[src/rtl/div_pkg.sv]
// Shared types and constants for the divider issue controller.
package div_pkg;

    typedef enum logic [1:0] {
        IDLE   = 2'd0,
        LAUNCH = 2'd1,
        WAIT   = 2'd2,
        RESP   = 2'd3
    } div_state_t;

    localparam int DIV_BIT_SIZE = 16;

    function automatic int div_timeout_default(input int bit_size);
        return 2 * bit_size + 4;
    endfunction

    // Most negative two's-complement value for the given width (1 followed by zeros).
    function automatic logic [63:0] div_min_value(input int bit_size);
        return 64'd1 << (bit_size - 1);
    endfunction

endpackage

[src/rtl/div_sign_fix.sv]
// Conditional two's-complement negate; used for operand magnitudes and result sign correction.
module div_sign_fix
    import div_pkg::*;
#(
    parameter int BIT_SIZE = DIV_BIT_SIZE
) (
    input  logic [BIT_SIZE-1:0] value,
    input  logic                negate,
    output logic [BIT_SIZE-1:0] result
);

    assign result = negate ? (~value + {{(BIT_SIZE-1){1'b0}}, 1'b1}) : value;

endmodule

[src/rtl/div_issue_ctrl.sv]
// Request/response sequencer around an unsigned divider core: special-case handling,
// sign conversion, start pulse, watchdog and result sign correction.
//
// state  | meaning
// IDLE   | ready for a request; special cases answered directly
// LAUNCH | div_start pulse, watchdog loaded
// WAIT   | waiting for div_done or watchdog expiry
// RESP   | response held until rsp_ready
module div_issue_ctrl
    import div_pkg::*;
#(
    parameter int BIT_SIZE       = DIV_BIT_SIZE,
    parameter int TIMEOUT_CYCLES = div_timeout_default(BIT_SIZE)
) (
    input  logic                clk,
    input  logic                reset,
    input  logic                req_valid,
    output logic                req_ready,
    input  logic [BIT_SIZE-1:0] req_dividend,
    input  logic [BIT_SIZE-1:0] req_divisor,
    input  logic                req_signed,
    output logic                div_start,
    output logic [BIT_SIZE-1:0] div_dividend,
    output logic [BIT_SIZE:0]   div_divisor,
    input  logic                div_done,
    input  logic [BIT_SIZE-1:0] div_quotient,
    input  logic [BIT_SIZE-1:0] div_remainder,
    output logic                rsp_valid,
    input  logic                rsp_ready,
    output logic [BIT_SIZE-1:0] rsp_quotient,
    output logic [BIT_SIZE-1:0] rsp_remainder,
    output logic                rsp_div_by_zero,
    output logic                rsp_overflow,
    output logic                rsp_timeout
);

    localparam int CNT_W = $clog2(TIMEOUT_CYCLES + 1);
    localparam logic [CNT_W-1:0]    CNT_LOAD = CNT_W'(TIMEOUT_CYCLES - 1);
    localparam logic [BIT_SIZE-1:0] MIN_VAL  = BIT_SIZE'(div_min_value(BIT_SIZE));

    div_state_t          state, state_nxt;
    logic [CNT_W-1:0]    wd_cnt, wd_cnt_nxt;
    logic                neg_q, neg_q_nxt, neg_r, neg_r_nxt;
    logic [BIT_SIZE-1:0] div_dividend_nxt;
    logic [BIT_SIZE:0]   div_divisor_nxt;
    logic [BIT_SIZE-1:0] quotient_nxt, remainder_nxt;
    logic                dbz_nxt, ovf_nxt, to_nxt;
    logic [BIT_SIZE-1:0] dvd_mag, dvs_mag, q_fix, r_fix;

    div_sign_fix #(.BIT_SIZE(BIT_SIZE)) u_dvd_mag (
        .value(req_dividend), .negate(req_signed & req_dividend[BIT_SIZE-1]), .result(dvd_mag));
    div_sign_fix #(.BIT_SIZE(BIT_SIZE)) u_dvs_mag (
        .value(req_divisor), .negate(req_signed & req_divisor[BIT_SIZE-1]), .result(dvs_mag));
    div_sign_fix #(.BIT_SIZE(BIT_SIZE)) u_q_fix (
        .value(div_quotient), .negate(neg_q), .result(q_fix));
    div_sign_fix #(.BIT_SIZE(BIT_SIZE)) u_r_fix (
        .value(div_remainder), .negate(neg_r), .result(r_fix));

    assign req_ready = (state == IDLE);
    assign div_start = (state == LAUNCH);
    assign rsp_valid = (state == RESP);

    always_ff @(posedge clk) begin
        if (reset) begin
            state           <= IDLE;
            wd_cnt          <= '0;
            neg_q           <= 1'b0;
            neg_r           <= 1'b0;
            div_dividend    <= '0;
            div_divisor     <= '0;
            rsp_quotient    <= '0;
            rsp_remainder   <= '0;
            rsp_div_by_zero <= 1'b0;
            rsp_overflow    <= 1'b0;
            rsp_timeout     <= 1'b0;
        end else begin
            state           <= state_nxt;
            wd_cnt          <= wd_cnt_nxt;
            neg_q           <= neg_q_nxt;
            neg_r           <= neg_r_nxt;
            div_dividend    <= div_dividend_nxt;
            div_divisor     <= div_divisor_nxt;
            rsp_quotient    <= quotient_nxt;
            rsp_remainder   <= remainder_nxt;
            rsp_div_by_zero <= dbz_nxt;
            rsp_overflow    <= ovf_nxt;
            rsp_timeout     <= to_nxt;
        end
    end

    always_comb begin
        state_nxt        = state;
        wd_cnt_nxt       = wd_cnt;
        neg_q_nxt        = neg_q;
        neg_r_nxt        = neg_r;
        div_dividend_nxt = div_dividend;
        div_divisor_nxt  = div_divisor;
        quotient_nxt     = rsp_quotient;
        remainder_nxt    = rsp_remainder;
        dbz_nxt          = rsp_div_by_zero;
        ovf_nxt          = rsp_overflow;
        to_nxt           = rsp_timeout;
        case (state)
            IDLE: begin
                if (req_valid) begin
                    neg_q_nxt = req_signed & (req_dividend[BIT_SIZE-1] ^ req_divisor[BIT_SIZE-1]);
                    neg_r_nxt = req_signed & req_dividend[BIT_SIZE-1];
                    if (req_divisor == '0) begin
                        quotient_nxt  = '1;
                        remainder_nxt = req_dividend;
                        dbz_nxt       = 1'b1;
                        state_nxt     = RESP;
                    end else if (req_signed && req_dividend == MIN_VAL && req_divisor == '1) begin
                        quotient_nxt  = MIN_VAL;
                        remainder_nxt = '0;
                        ovf_nxt       = 1'b1;
                        state_nxt     = RESP;
                    end else begin
                        div_dividend_nxt = dvd_mag;
                        div_divisor_nxt  = {1'b0, dvs_mag};
                        state_nxt        = LAUNCH;
                    end
                end
            end
            LAUNCH: begin
                wd_cnt_nxt = CNT_LOAD;
                state_nxt  = WAIT;
            end
            WAIT: begin
                // done wins over an expiring watchdog in the same cycle
                if (div_done) begin
                    quotient_nxt  = q_fix;
                    remainder_nxt = r_fix;
                    state_nxt     = RESP;
                end else if (wd_cnt == '0) begin
                    quotient_nxt  = '0;
                    remainder_nxt = '0;
                    to_nxt        = 1'b1;
                    state_nxt     = RESP;
                end else begin
                    wd_cnt_nxt = wd_cnt - 1'b1;
                end
            end
            RESP: begin
                if (rsp_ready) begin
                    dbz_nxt   = 1'b0;
                    ovf_nxt   = 1'b0;
                    to_nxt    = 1'b0;
                    state_nxt = IDLE;
                end
            end
            default: state_nxt = IDLE;
        endcase
    end

endmodule

[config.mk]
export PLATFORM = asap7
export DESIGN_NAME = div_issue_ctrl
export DESIGN_NICKNAME = d
export VERILOG_FILES = /design/src/rtl/div_pkg.sv /design/src/rtl/div_sign_fix.sv /design/src/rtl/div_issue_ctrl.sv
export SDC_FILE = /design/constraint.sdc
export NUM_CORES = 1
export LEC_CHECK = 0
export BUFFER_PORTS_ARGS = -buffer_cell BUFx4_ASAP7_75t_R
export CAP_MARGIN = 20
export CORE_MARGIN = 3
export CORE_UTILIZATION = 40
export CORNER = TC
export CTS_BUF_LIST = BUFx8_ASAP7_75t_R BUFx16f_ASAP7_75t_R
export DETAILED_ROUTE_END_ITERATION = 12
export SLEW_MARGIN = 20
export SYNTH_ARGS = -nofsm -noshare
export SYNTH_HDL_FRONTEND = slang
export SYNTH_SLANG_ARGS = --single-unit
export TNS_END_PERCENT = 10
[constraint.sdc]
# times in ps, capacitances in fF
create_clock -name clk -period 600 [get_ports clk]
set_input_delay 60 -clock clk [delete_from_list [all_inputs] [get_ports clk]]
set_output_delay 60 -clock clk [all_outputs]
set_load 2 [all_outputs]
# After elaboration in Yosys (flattened, before gate mapping)
# Cells that the tools add are included.
[op_classes]
reduce_logical = 17
addsub = 5
bitwise_logic = 10
n_eq_ne = 15
mux = 36
[op_table]
columns = ["operator", "count"]
rows = [
  ["$mux 16", 13],
  ["$add 16x1->16 const B", 4],
  ["$not 16->16", 4],
  ["$pmux 16 s2", 2],
  ["$eq 16x16->1 const B", 2],
  ["$logic_not 16->1", 1],
  ["$reduce_and 4->1", 4],
  ["$mux 2", 6],
  ["$mux 6", 2],
  ["$pmux 6 s2", 1],
  ["$ne 2x2->1 const B", 5],
  ["$mux 1", 8],
  ["$pmux 2 s4", 1],
  ["$reduce_bool 2->1", 4],
  ["$logic_not 6->1", 1],
  ["$ne 2x1->1 const B", 3],
  ["$pmux 1 s2", 3],
  ["$reduce_and 3->1", 2],
  ["$sub 6x1->6 const B", 1],
  ["$reduce_and 5->1", 1],
  ["$eq 2x2->1 const B", 2],
  ["$and 1x1->1", 3],
  ["$ne 3x1->1 const B", 1],
  ["$ne 3x3->1 const B", 1],
  ["other kinds (6)", 8],
]
[totals]
word_cells = 94
out_inout_bits = 71
reg_bits = 77

# Logic depth before layout (Yosys ltp)
# Gate-level depths: netlist (run 1).
[depth]
depth_word = 7
ltp_mapped = 8
depth_no_buf = 6

# Modules after synthesis
# From an unflattened synthesis (run 1), not the netlist that was laid out.
[unflattened]
hier_cells = 600
hier_area_um2 = 76.253
[by_module_without_submodules]
columns = ["module", "n_inst", "seq_area_each_um2", "cells_each", "area_each_um2"]
rows = [
  ["div_issue_ctrl", 1, 22.453, 424, 55.083],
  ["div_sign_fix", 4, 0.000, 44, 5.293],
]

# Worst setup path after synthesis (run 1)
# Ideal clock, no wire load.
[synth_timing]
kind = "input to register"
start = "in req_dividend[3]"
end = "reg rsp_quotient[11]"
arrival_time_ps = 339.0
path_buffers = 1
cell_stages = 7
slack_ps = 240.9
setup_time_ps = 20.1
path_cell_list = "OR4x1 -> OR3x1 -> OR4x1 -> OR3x1 -> NAND2x1 -> BUFx3 -> OA211x2"
[synth_between]
elab_chain_cells = 5
[synth_lines]
columns = ["element", "line", "text"]
rows = [
  ["start, declared", "div_issue_ctrl.sv:19", "input logic [BIT_SIZE-1:0] req_dividend,"],
  ["$eq 16x16->1", "div_issue_ctrl.sv:113", "end else if (req_signed && req_dividend == MIN_VAL && req_divisor == '1) begin"],
  ["$logic_and 1x1->1 (2 in a row)", "div_issue_ctrl.sv:113", ""],
  ["$ne 3x1->1 (no line)", "--", ""],
  ["$reduce_and 4->1 (no line)", "--", ""],
  ["end signal, assigned", "div_issue_ctrl.sv:83", "rsp_quotient <= quotient_nxt;"],
  ["end, declared", "div_issue_ctrl.sv:30", "output logic [BIT_SIZE-1:0] rsp_quotient,"],
]
# Every way passes these cells.
# A chain may end at the register's enable or synchronous reset.

# Worst setup path in the final report (run 1)
[layout_timing]
start = "reg state[1]"
end = "reg rsp_remainder[0]"
[layout_between]
elab_chain_cells = 3
elab_cells_between_ends = 8
[layout_lines]
columns = ["element", "line", "text"]
rows = [
  ["start, declared", "div_issue_ctrl.sv:41", "div_state_t state, state_nxt;"],
  ["start signal, assigned", "div_issue_ctrl.sv:77", "state <= state_nxt;"],
  ["$eq 2x2->1 / $logic_not 2->1 (equally long branches)", "div_issue_ctrl.sv:103", "case (state)"],
  ["$ne 3x3->1 (no line) (tied with other cells)", "--", ""],
  ["$reduce_and 4->1 (no line)", "--", ""],
  ["end signal, assigned", "div_issue_ctrl.sv:84", "rsp_remainder <= remainder_nxt;"],
  ["end, declared", "div_issue_ctrl.sv:31", "output logic [BIT_SIZE-1:0] rsp_remainder,"],
]
# Parallel ways exist; a longest one is shown, timed or not.

==> results of run 1 <==
cells in the final DEF, fill, tap and decap left out, types with 8 or more instances in the layout:
cell	synthesis	layout
AND2x2	19	19
AND3x1	20	20
AO21x1	33	33
AOI21x1	9	9
BUFx4	0	139
BUFx8	0	10
DFFHQNx1	77	77
INVx1	81	82
NAND2x1	49	49
NOR2x1	8	8
OA211x2	54	54
OA21x2	31	31
OAI21x1	8	8
OR2x2	10	10
OR3x1	32	32
OR4x1	14	14
XNOR2x2	37	37
XOR2x2	18	18
synthesized netlist by cell type, types with 8 or more instances:
cell type / n / area [µm²]
XNOR2x2: 37 / 5.93
OR2x2: 10 / 0.875
OR3x1: 32 / 2.80
OA21x2: 31 / 3.16
OA211x2: 54 / 6.30
OAI21x1: 8 / 0.933
AND2x2: 19 / 1.66
BUFx2: 29 / 2.11
NAND2x1: 49 / 4.29
INVx1: 81 / 3.54
AOI21x1: 9 / 1.05
XOR2x2: 18 / 2.89
AO21x1: 33 / 2.89
OR4x1: 14 / 1.43
NOR2x1: 8 / 0.700
AND3x1: 20 / 1.75
DFFHQNx1: 77 / 22.5
routing by layer:
metal  vias up  wire length (µm)  GRT usage [%]
M7           -                 0              0
M6           0                 0              0
M5           0               208           4.34
M4          99               235           3.65
M3         304               825           10.7
M2        2943               707           12.1
M1        2265                 -              -
layout make-up:
cell class              count  area (µm²)  share of cell area [%]
flip-flops and latches     77        22.5                    24.9
inverters                  81        3.54                    3.92
multi-input cells         390        43.8                    48.5
well taps                  98        2.86                    3.17
tie cells                   1      0.0437                  0.0484
clock inverters             4       0.292                   0.323
repair buffers            146        14.9                    16.5
clock buffers              12        2.39                    2.65
report_power, final:
group	internal, µW	switching, µW	leakage, µW
clock network	81.6	59.9	0.00372
registers	182	8.90	0.0173
logic	93.5	78.9	0.0640
per-stage QoR:
stage          setup WS (ps)  utilization [%]  area, µm²
2_1_floorplan            241                -       72.6
3_3_place_gp             130             49.1       87.3
3_5_place_dp             127             49.1       87.3
4_1_cts                  159             50.6       90.0
5_1_grt                  136             50.7       90.3
6_report                 158             50.7       90.3
sequential cells by signal, summed over array words and instances (netlist names):
signal,count
div_dividend,16
div_divisor,16
rsp_quotient,16
rsp_remainder,16
wd_cnt,6
state,2
neg_q,1
neg_r,1
rsp_div_by_zero,1
rsp_overflow,1
rsp_timeout,1
cell families after synthesis:
logic type | synth area share, %
DFF | 30.9
other | 0.0603
and+or+nand+nor | 20.8
AOI/OAI and AO/OA | 27.4
xor gates and xnor gates | 12.2
buffers and inverters | 8.68
worst max-delay path, stage by stage, from the launching register on:
cell and delay [ps]:
DFFHQNx1 89, INVx1 37, AND4x1 39, NOR3x1 25, AO21x1 28, BUFx3 38
NAND2x1 109, OA211x2 55
worst paths after layout:
check	start	endpoint	cells after the start	slack, ps
worst max-delay path	state[1]	rsp_remainder[0]	7	158
worst min-delay path	reset	wd_cnt[3]	2	40
worst max register to register	state[1]	rsp_remainder[0]	7	158
worst min register to register	rsp_quotient[14]	rsp_quotient[14]	1	62
==> summary.md, run 1 <==
| Metric | Value |
|---|---|
| Die area | 379 µm² |
| Count of final setup violators | 0 |
| Slew HR | 28.6% |
| Slew of the pin with the lowest slew margin | 229 ps |
| Mapped Nets | 654 |
| F_max | about 2300 MHz |
| Setup crit end kind | register |
| Clk buf depth | 2 |
| Max VDD drop | 1500 µV |
| Fill cell count | 969 |
| Async set-or-reset flop fraction in the synthesized netlist | 0% |
| Starting DRT DRC Count | 150 |
| Die Y | 19.5 µm |
| Mapped cell area | 72.6 µm² |
| # port buffers | 139 |
| Synthesis-to-layout area growth | 24.4% |
| WL final | 1980 µm |
| DRC | 0 |
| Post-DP HPWL | 1600 µm |
| Element type at the critical path start | register |
| Worst EP required | 642 ps |
| Clk Latency, worst-skew pair | 55 ps |
| Layout Nets | around 780 |
| Sequential share of the synthesized area | 30.9% |
| Ratio of cells with drive above 1 in the final layout | 46.8% |
| CTS tree | built |
| IO Pins | 141 |
| Core area | roughly 180 µm² |
| Synth Flop Type | DFFHQNx1 |
| Critical path class | reg -> reg |
| # diodes | 0 |
| Crit path time final | 442 ps |
| Drt wl/cell | roughly 2.4 µm |
| GRT Total Usage | 6.20% |
| Placer Congestion | roughly 0.55 |
| Clock transition at path regs | 16 ps |
| Post-detailed-route count of antenna-violating nets | 0 |
| Starting Density | between 40% and 50% |
| GRT Residual Overflow | 0 |
| Number of global-route vias before repair | 5311 |
| Final Power | 505 µW |
| Row count | 49 |
| Yosys cell types | 33 |
| First-pass GRT wire length | around 3000 µm |
| Worst hold slack | a little under 40 ps |
| Root Buffer | BUFx8 |
| Die width | 19.5 µm |
| Tightest Hold Check Type | in -> reg |
| Leakage | 0.0850 µW |
| WP data arrival | 484 ps |
| Flops & latches, synth | 77 |
| Via/cell ratio | 6.94 |
| RSZ-0062 raised after global routing | false |
| Dpl cells | 791 |
| Avg Cell Area, Syn | about 0.12 µm² |
| H-tree lvl count | 3 |
| Period Utilization, post-route | 73.7% |
| Yosys warning total | 1 |
| Num CTS Buffers | 9 |
| Largest net degree at the start of global routing | 55 |
| Finished Layout Cells | 809 |
| Cts hold-fix bufs | 0 |
| Gate count of the mapped netlist | 584 |
| CTS resizes | 0 |
| Clk sinks | 77 |
| Setup TNS | 0 ps |
| Post-CTS Setup Bufs | 0 |
| Status | finished clean |
| Critical-path maximum fanout | 30 |
| Pre-antenna DRT Iters | 4 |
| Via count | 5611 |
| Final slew viol count | 0 |
| Hold Vio Cnt, Final | 0 |
| Clk_skew | 4.04 ps |
| Max-cap violations | 0 |
| Pwr per Cell Area | 5590 mW/mm² |
(Power assumes the default switching activity.)
==> run 2: changes to the inputs <==
PLACE_DENSITY = 0.66   (was unset)
clock period = 395 ps   (was 600 ps; I/O delays follow)
==> run 2 against run 1 <==
Hold slack lost 21 ps; clock-buffer cell count is the same; register-to-register slack lost 110 ps; first-iteration DRC count shrank 23%; sequential power grew 51%; via count grew 2.0%; critical endpoint unchanged.
==> summary.md, run 2 (same netlist as run 1, synthesis figures left out) <==
| Metric | Value |
|---|---|
| Die Y | 19.5 µm (unchanged) |
| Clk sinks | 77 (unchanged) |
| Clk Latency, worst-skew pair | 55 ps (about the same) |
| Cts hold-fix bufs | 0 (unchanged) |
| # port buffers | 139 (unchanged) |
| First-pass GRT wire length | 2980 µm (unchanged) |
| Pre-antenna DRT Iters | 6 (was 4) |
| Post-CTS Setup Bufs | 0 (unchanged) |
| Setup crit start | wd_cnt[3] (was state[1]) |
| Clk_skew | 3.35 ps (was 4.04 ps) |
| Reg2reg start | wd_cnt[3] (was state[1]) |
| H-tree lvl count | 3 (unchanged) |
| Critical path's slowest cell | DFFHQNx1 (was NAND2x1) |
| Max VDD drop | 2760 µV (was 1500 µV) |
| Clk buf depth | 2 (unchanged) |
| Pre-CTS setup slack | 29.0 ps (was 127 ps) |
| Drt wl/cell | 2.43 µm (was 2.44 µm) |
| Commonest non-fill, non-tap cell in the layout | BUFx4 (unchanged) |
| Setup TNS | 0 ps (unchanged) |
| Slew HR | 59.3% (was 28.6%) |
| Clock transition at path regs | 17 ps (was 16 ps) |
| Final slew viol count | 0 (unchanged) |
| Ratio of cells with drive above 1 in the final layout | 47.4% (was 46.8%) |
| Die area | 379 µm² (unchanged) |
| Synthesis-to-layout area growth | 25.6% (was 24.4%) |
| Largest net degree at the start of global routing | 43 (was 55) |
| Core Util, Final | 51.2% (was 50.7%) |
| Status | finished clean (unchanged) |
| Tightest Hold Check Type | in -> reg (unchanged) |
| Most used cell, CP | AND4x1 |
| Hold Startpoint | reset (unchanged) |
| Crit path time final | 342 ps (was 442 ps) |
| CP max stage delay | 64 ps (was 109 ps) |
| Post-DP HPWL | 1600 µm (about the same) |
| Hold Vio Cnt, Final | 0 (unchanged) |
| Cells along the critical path | AND4x1 > AND4x1 > NOR3x1 > AO21x1 > BUFx3 > AO222x2 > OA211x2 (was INVx1 > AND4x1 > NOR3x1 > AO21x1 > BUFx3 > NAND2x1 > OA211x2) |
| Row count | 49 (unchanged) |
| Period Utilization, post-route | 86.6% (was 73.7%) |
| CTS tree | built (unchanged) |
| WP data arrival | 393 ps (was 484 ps) |
| Fill cell count | 945 (was 969) |
| Element type at the critical path start | register (unchanged) |
| Final Power | 783 µW (was 505 µW) |
| Setup crit end kind | register (unchanged) |
| Fin worst setup slack | 52.8 ps (was 158 ps) |
| Worst EP required | 446 ps (was 642 ps) |
| Final instance area | 91.1 µm² (was 90.3 µm²) |
| # diodes | 0 (unchanged) |
| DRC | 0 (unchanged) |
| Post-detailed-route count of antenna-violating nets | 0 (unchanged) |
| Pwr per Cell Area | 8590 mW/mm² (was 5590 mW/mm²) |
| Via/cell ratio | 7.02 (was 6.94) |
| Count of final setup violators | 0 (unchanged) |
| CTS resizes | 0 (unchanged) |
| Via count | 5721 (was 5611) |
| Num CTS Buffers | 9 (unchanged) |
| Critical path class | reg -> reg (unchanged) |
| Slew of the pin with the lowest slew margin | 130 ps (was 229 ps) |
| RSZ-0062 raised after global routing | false (unchanged) |
| Placed cell areas | 88.2 µm² (was 87.3 µm²) |
| F_max | 2920 MHz (was 2260 MHz) |
| Max-cap violations | 0 (unchanged) |
| Leakage | 0.0869 µW (was 0.0850 µW) |
| Starting Density | 40.8% (unchanged) |
| Root Buffer | BUFx8 (unchanged) |
| Die width | 19.5 µm (unchanged) |
| Core area | 178 µm² (unchanged) |
| Most frequent cells in the layout | 139 x BUFx4, 81 x INVx1, 77 x DFFHQNx1, 54 x OA211x2, 49 x NAND2x1 (was 139 x BUFx4, 82 x INVx1, 77 x DFFHQNx1, 54 x OA211x2, 49 x NAND2x1) |
| Number of global-route vias before repair | 5291 (was 5311) |
| Critical-path maximum fanout | 29 (was 30) |
| GRT Total Usage | 6.17% (was 6.20%) |
| IO Pins | 141 (unchanged) |
| Layout Nets | 782 (was 776) |
| Placer Congestion | 0.558 (was 0.552) |
| Starting DRT DRC Count | 116 (was 150) |
| GRT Residual Overflow | 0 (unchanged) |
| WL final | 1980 µm (about the same) |
==> run 2: layer usage <==
metal,wire [µm],global-route usage [%]
M6,0,0
M2,723,12.0
M5,158,3.17
M7,0,0
M3,818,10.7
M4,279,4.71
==> run 2: path summary, 6_finish.rpt <==
check / slack [ps] / cells after the start / endpoint
setup / recovery: 53 / 7 / rsp_remainder[0]
hold reg to reg: 63 / 1 / rsp_quotient[10]
setup reg to reg: 53 / 7 / rsp_remainder[0]
hold / removal: 18 / 2 / wd_cnt[3]
==> run 2: cell type report <==
| class | instances | area [µm²] | share of cell area [%] |
|---|---|---|---|
| clock inverters | 4 | 0.350 | 0.384 |
| tie cells | 1 | 0.0437 | 0.0480 |
| flip-flops and latches | 77 | 22.5 | 24.6 |
| clock buffers | 12 | 2.54 | 2.78 |
| multi-input cells | 390 | 43.8 | 48.0 |
| inverters | 81 | 3.54 | 3.89 |
| repair buffers | 152 | 15.6 | 17.1 |
| well taps | 98 | 2.86 | 3.14 |
==> run 2: report_power, final <==
group	internal (µW)	total [µW]	switching (µW)
Clock	134	229	94.7
Sequential	276	289	12.5
Combinational	143	266	122
==> run 2: stage by stage <==
step | instances | hold slack [ps]
3_5_place_dp | 799 | 62.0
5_1_grt | 815 | 18.2
4_1_cts | 815 | 16.8
3_3_place_gp | 799 | 61.8
2_1_floorplan | 584 | 52.3
6_report | 815 | 18.4
==> run 2: worst max-delay path: cells and delay by family, from the launching register on <==
family	cells	cell delay [ps]
AO/OA/AOI/OAI	3	121
flip-flops	1	64
AND/OR/NAND/NOR	3	103
buffers and inverters	1	38
==> run 3: changes to the inputs <==
SYNTH_HIERARCHICAL = 1   (was unset)
SYNTH_MINIMUM_KEEP_SIZE = 0   (was unset)
==> run 3 against run 2 <==
Setup slack better by 35 ps; register-to-register slack better by 35 ps; routed wire length grew 1.9%; non-clock buffer count shrank 4; hold slack better by 9.8 ps; global-route usage shrank 0.091 points; combinational power is 14% lower; via count up 3.2%; synthesized area up 5.1%; die area is 3.5% higher; critical path type unchanged.
==> summary.md, run 3 <==
| Metric | Value |
|---|---|
| Hold Vio Cnt, Final | 0 (unchanged) |
| Post-CTS Setup Bufs | 0 (unchanged) |
| Status | finished clean (unchanged) |
| Most numerous cell in the Yosys netlist | INVx1 (unchanged) |
| Die Y | 19.8 µm (was 19.5 µm) |
| Row count | 50 (was 49) |
| Tightest Hold Check Type | in -> reg (unchanged) |
| Area share of the largest cell type after synthesis | 29.4% (was 30.9%) |
| Leakage | 0.0817 µW (was 0.0869 µW) |
| Num CTS Buffers | 9 (unchanged) |
| M4 WL post-DR | 221 µm (was 279 µm) |
| Period Utilization, post-route | 77.8% (was 86.6%) |
| Mapped cell area | 76.3 µm² (was 72.6 µm²) |
| Avg Cell Area, Syn | 0.127 µm² (was 0.124 µm²) |
| Clk buf depth | 2 (unchanged) |
| F_max | 3260 MHz (was 2920 MHz) |
| Clk Latency, worst-skew pair | 55 ps (about the same) |
| Hold Startpoint | div_done (was reset) |
| Critical path class | reg -> reg (unchanged) |
| # diodes | 0 (unchanged) |
| Element type at the critical path start | register (unchanged) |
| WL final | 2020 µm (was 1980 µm) |
| Yosys warning total | 36 (was 1) |
| CTS resizes | 0 (unchanged) |
| WP data arrival | 352 ps (was 393 ps) |
| Yosys top cell by area | DFFHQNx1 (unchanged) |
| Worst EP required | 440 ps (was 446 ps) |
| R2r worst-path depth | 7 (unchanged) |
| Die width | 19.8 µm (was 19.5 µm) |
| CP max stage delay | 78 ps (was 64 ps) |
| Hold Path Sink | rsp_timeout (was wd_cnt[3]) |
| Drt wl/cell | 2.45 µm (was 2.43 µm) |
| Slew HR | 54.3% (was 59.3%) |
| Layout Nets | 789 (was 782) |
| Cts hold-fix bufs | 0 (unchanged) |
| Max-cap violations | 0 (unchanged) |
| First-pass GRT wire length | 3030 µm (was 2980 µm) |
| Most frequent cells in the layout | 139 x BUFx4, 93 x INVx1, 77 x DFFHQNx1, 63 x NAND2x1, 37 x XOR2x2 (was 139 x BUFx4, 81 x INVx1, 77 x DFFHQNx1, 54 x OA211x2, 49 x NAND2x1) |
| R2R Setup Slk | 88 ps (was 53 ps) |
| Ratio of cells with drive above 1 in the final layout | 42.5% (was 47.4%) |
| RSZ-0062 raised after global routing | false (unchanged) |
| Gate count of the mapped netlist | 600 (was 584) |
| Most used cell, CP | AOI211x1 (was AND4x1) |
| Sequential share of the synthesized area | 29.4% (was 30.9%) |
| M2 wire length | 737 µm (was 723 µm) |
| Largest net degree at the start of global routing | 49 (was 43) |
| Via count | 5905 (was 5721) |
| Starting Density | 41.0% (was 40.8%) |
| GRT Residual Overflow | 0 (unchanged) |
| Commonest non-fill, non-tap cell in the layout | BUFx4 (unchanged) |
| R2r endpoint | rsp_quotient[12] (was rsp_remainder[0]) |
| Critical path's slowest cell | DFFHQNx1 (unchanged) |
| Count of final setup violators | 0 (unchanged) |
| IO Pins | 141 (unchanged) |
| Mapped Nets | 670 (was 654) |
| Synth area leaders | DFFHQNx1 29%, XOR2x2 7.8%, NAND2x1 7.2% (was DFFHQNx1 31%, OA211x2 8.7%, XNOR2x2 8.2%) |
| Core area | 186 µm² (was 178 µm²) |
| Synthesis-to-layout area growth | 22.7% (was 25.6%) |
| Yosys cell types | 33 (unchanged) |
| Pre-antenna DRT Iters | 4 (was 6) |
| Clock transition at path regs | 18 ps (was 17 ps) |
| H-tree lvl count | 3 (unchanged) |
| Crit path time final | 307 ps (was 342 ps) |
| # port buffers | 139 (unchanged) |
| Starting DRT DRC Count | 124 (was 116) |
| Hold Crit Depth | 4 (was 2) |
| Via/cell ratio | 7.17 (was 7.02) |
| Critical-path maximum fanout | 18 (was 29) |
| Async set-or-reset flop fraction in the synthesized netlist | 0% (unchanged) |
| Clk sinks | 77 (unchanged) |
| DRC | 0 (unchanged) |
| Post-DP HPWL | 1630 µm (was 1600 µm) |
| Pwr per Cell Area | 7810 mW/mm² (was 8590 mW/mm²) |
| Flops & latches, synth | 77 (unchanged) |
| Slew of the pin with the lowest slew margin | 146 ps (was 130 ps) |
| Final slew viol count | 0 (unchanged) |
| Root Buffer | BUFx8 (unchanged) |
| Die area | 392 µm² (was 379 µm²) |
| Placer Congestion | 0.549 (was 0.558) |
| Placed cell areas | 90.8 µm² (was 88.2 µm²) |
| Synth Flop Type | DFFHQNx1 (unchanged) |
| Setup TNS | 0 ps (unchanged) |
| GRT Total Usage | 6.08% (was 6.17%) |
| CTS tree | built (unchanged) |
| Clk_skew | 3.46 ps (was 3.35 ps) |
| Post-detailed-route count of antenna-violating nets | 0 (unchanged) |
| WL M3 | 877 µm (was 818 µm) |
| Top post-synthesis cells by count | 93 x INVx1, 77 x DFFHQNx1, 63 x NAND2x1 (was 81 x INVx1, 77 x DFFHQNx1, 54 x OA211x2) |
| Number of global-route vias before repair | 5672 (was 5291) |
| Worst hold slack | 28.3 ps (was 18.4 ps) |
| Cells along the critical path | INVx1 > AND4x1 > AOI211x1 > BUFx3 > NOR2x2 > AND3x1 > AOI211x1 (was AND4x1 > AND4x1 > NOR3x1 > AO21x1 > BUFx3 > AO222x2 > OA211x2) |
| Final instance area | 93.6 µm² (was 91.1 µm²) |
| Setup crit end kind | register (unchanged) |
| Max VDD drop | 2790 µV (was 2760 µV) |
| Reg2reg start | state[1] (was wd_cnt[3]) |
## run 3: cell types whose count changed in the layout (fill, tap and decap cells not counted), moves of 10 or more
cell / delta
AND2x2: -10
AOI211x1: +11
AOI221x1: +12
INVx1: +12
NAND2x1: +14
OA211x2: -19
OR3x1: -18
XNOR2x2: -17
XOR2x2: +19
## run 3: final cells by class
| type | instances | area [µm²] |
|---|---|---|
| multi-input combinational | 389 | 46.2 |
| sequential | 77 | 22.5 |
| inverter | 93 | 4.07 |
| tap | 100 | 2.92 |
| tie | 1 | 0.0437 |
| timing repair buffer | 148 | 15.1 |
| clock inverter | 4 | 0.394 |
| clock buffer | 12 | 2.39 |
| fill | 997 | 92.3 |
## run 3: per-layer routing
layer  up-vias  track usage [%]
M7           -                0
M6           0                0
M3         341             11.1
M4         100             3.12
M2        3139             12.3
M5           2             3.43
M1        2323                -
## run 3: report_power, final
| part | switching (µW) | internal [µW] | total, µW |
|---|---|---|---|
| clock network | 94.0 | 126 | 220 |
| logic | 108 | 122 | 229 |
| registers | 17.4 | 264 | 282 |
## run 3: worst max-delay path by stage
stage	from	end	slack, ps	cells after the start
final	state[1]	rsp_quotient[12]	88	7
after global routing	state[1]	rsp_quotient[12]	74	7
after CTS	state[1]	rsp_quotient[12]	89	7
after detailed placement	req_divisor[11]	div_dividend[2]	69	7
after global placement	req_divisor[11]	div_dividend[4]	70	7
after floorplan	state[1]	rsp_remainder[10]	98	7
## run 3: through the flow
step | setup slack, ps | power (µW) | std cells | util [%]
6_report | 87.8 | 731 | 824 | 50.3
4_1_cts | 89.1 | 737 | 824 | 50.3
5_1_grt | 73.9 | 755 | 824 | 50.3
2_1_floorplan | 98.2 | 444 | 600 | -
3_5_place_dp | 69.0 | 521 | 808 | 48.8
3_3_place_gp | 70.5 | 519 | 808 | 48.8
## run 3: cells by family after synthesis
logic type / share of synthesized area (%)
XOR/XNOR: 12.9
other: 0.0574
AO/OA/AOI/OAI: 26.1
buffers and inverters: 9.94
flip-flops: 29.4
AND/OR/NAND/NOR: 21.5
## run 3: worst max-delay path: cells and delay by family (launching register included)
family | cells | cell delay, ps
and+or+nand+nor | 3 | 107
AOI/OAI and AO/OA | 2 | 35
buffers and inverters | 2 | 73
DFF | 1 | 78
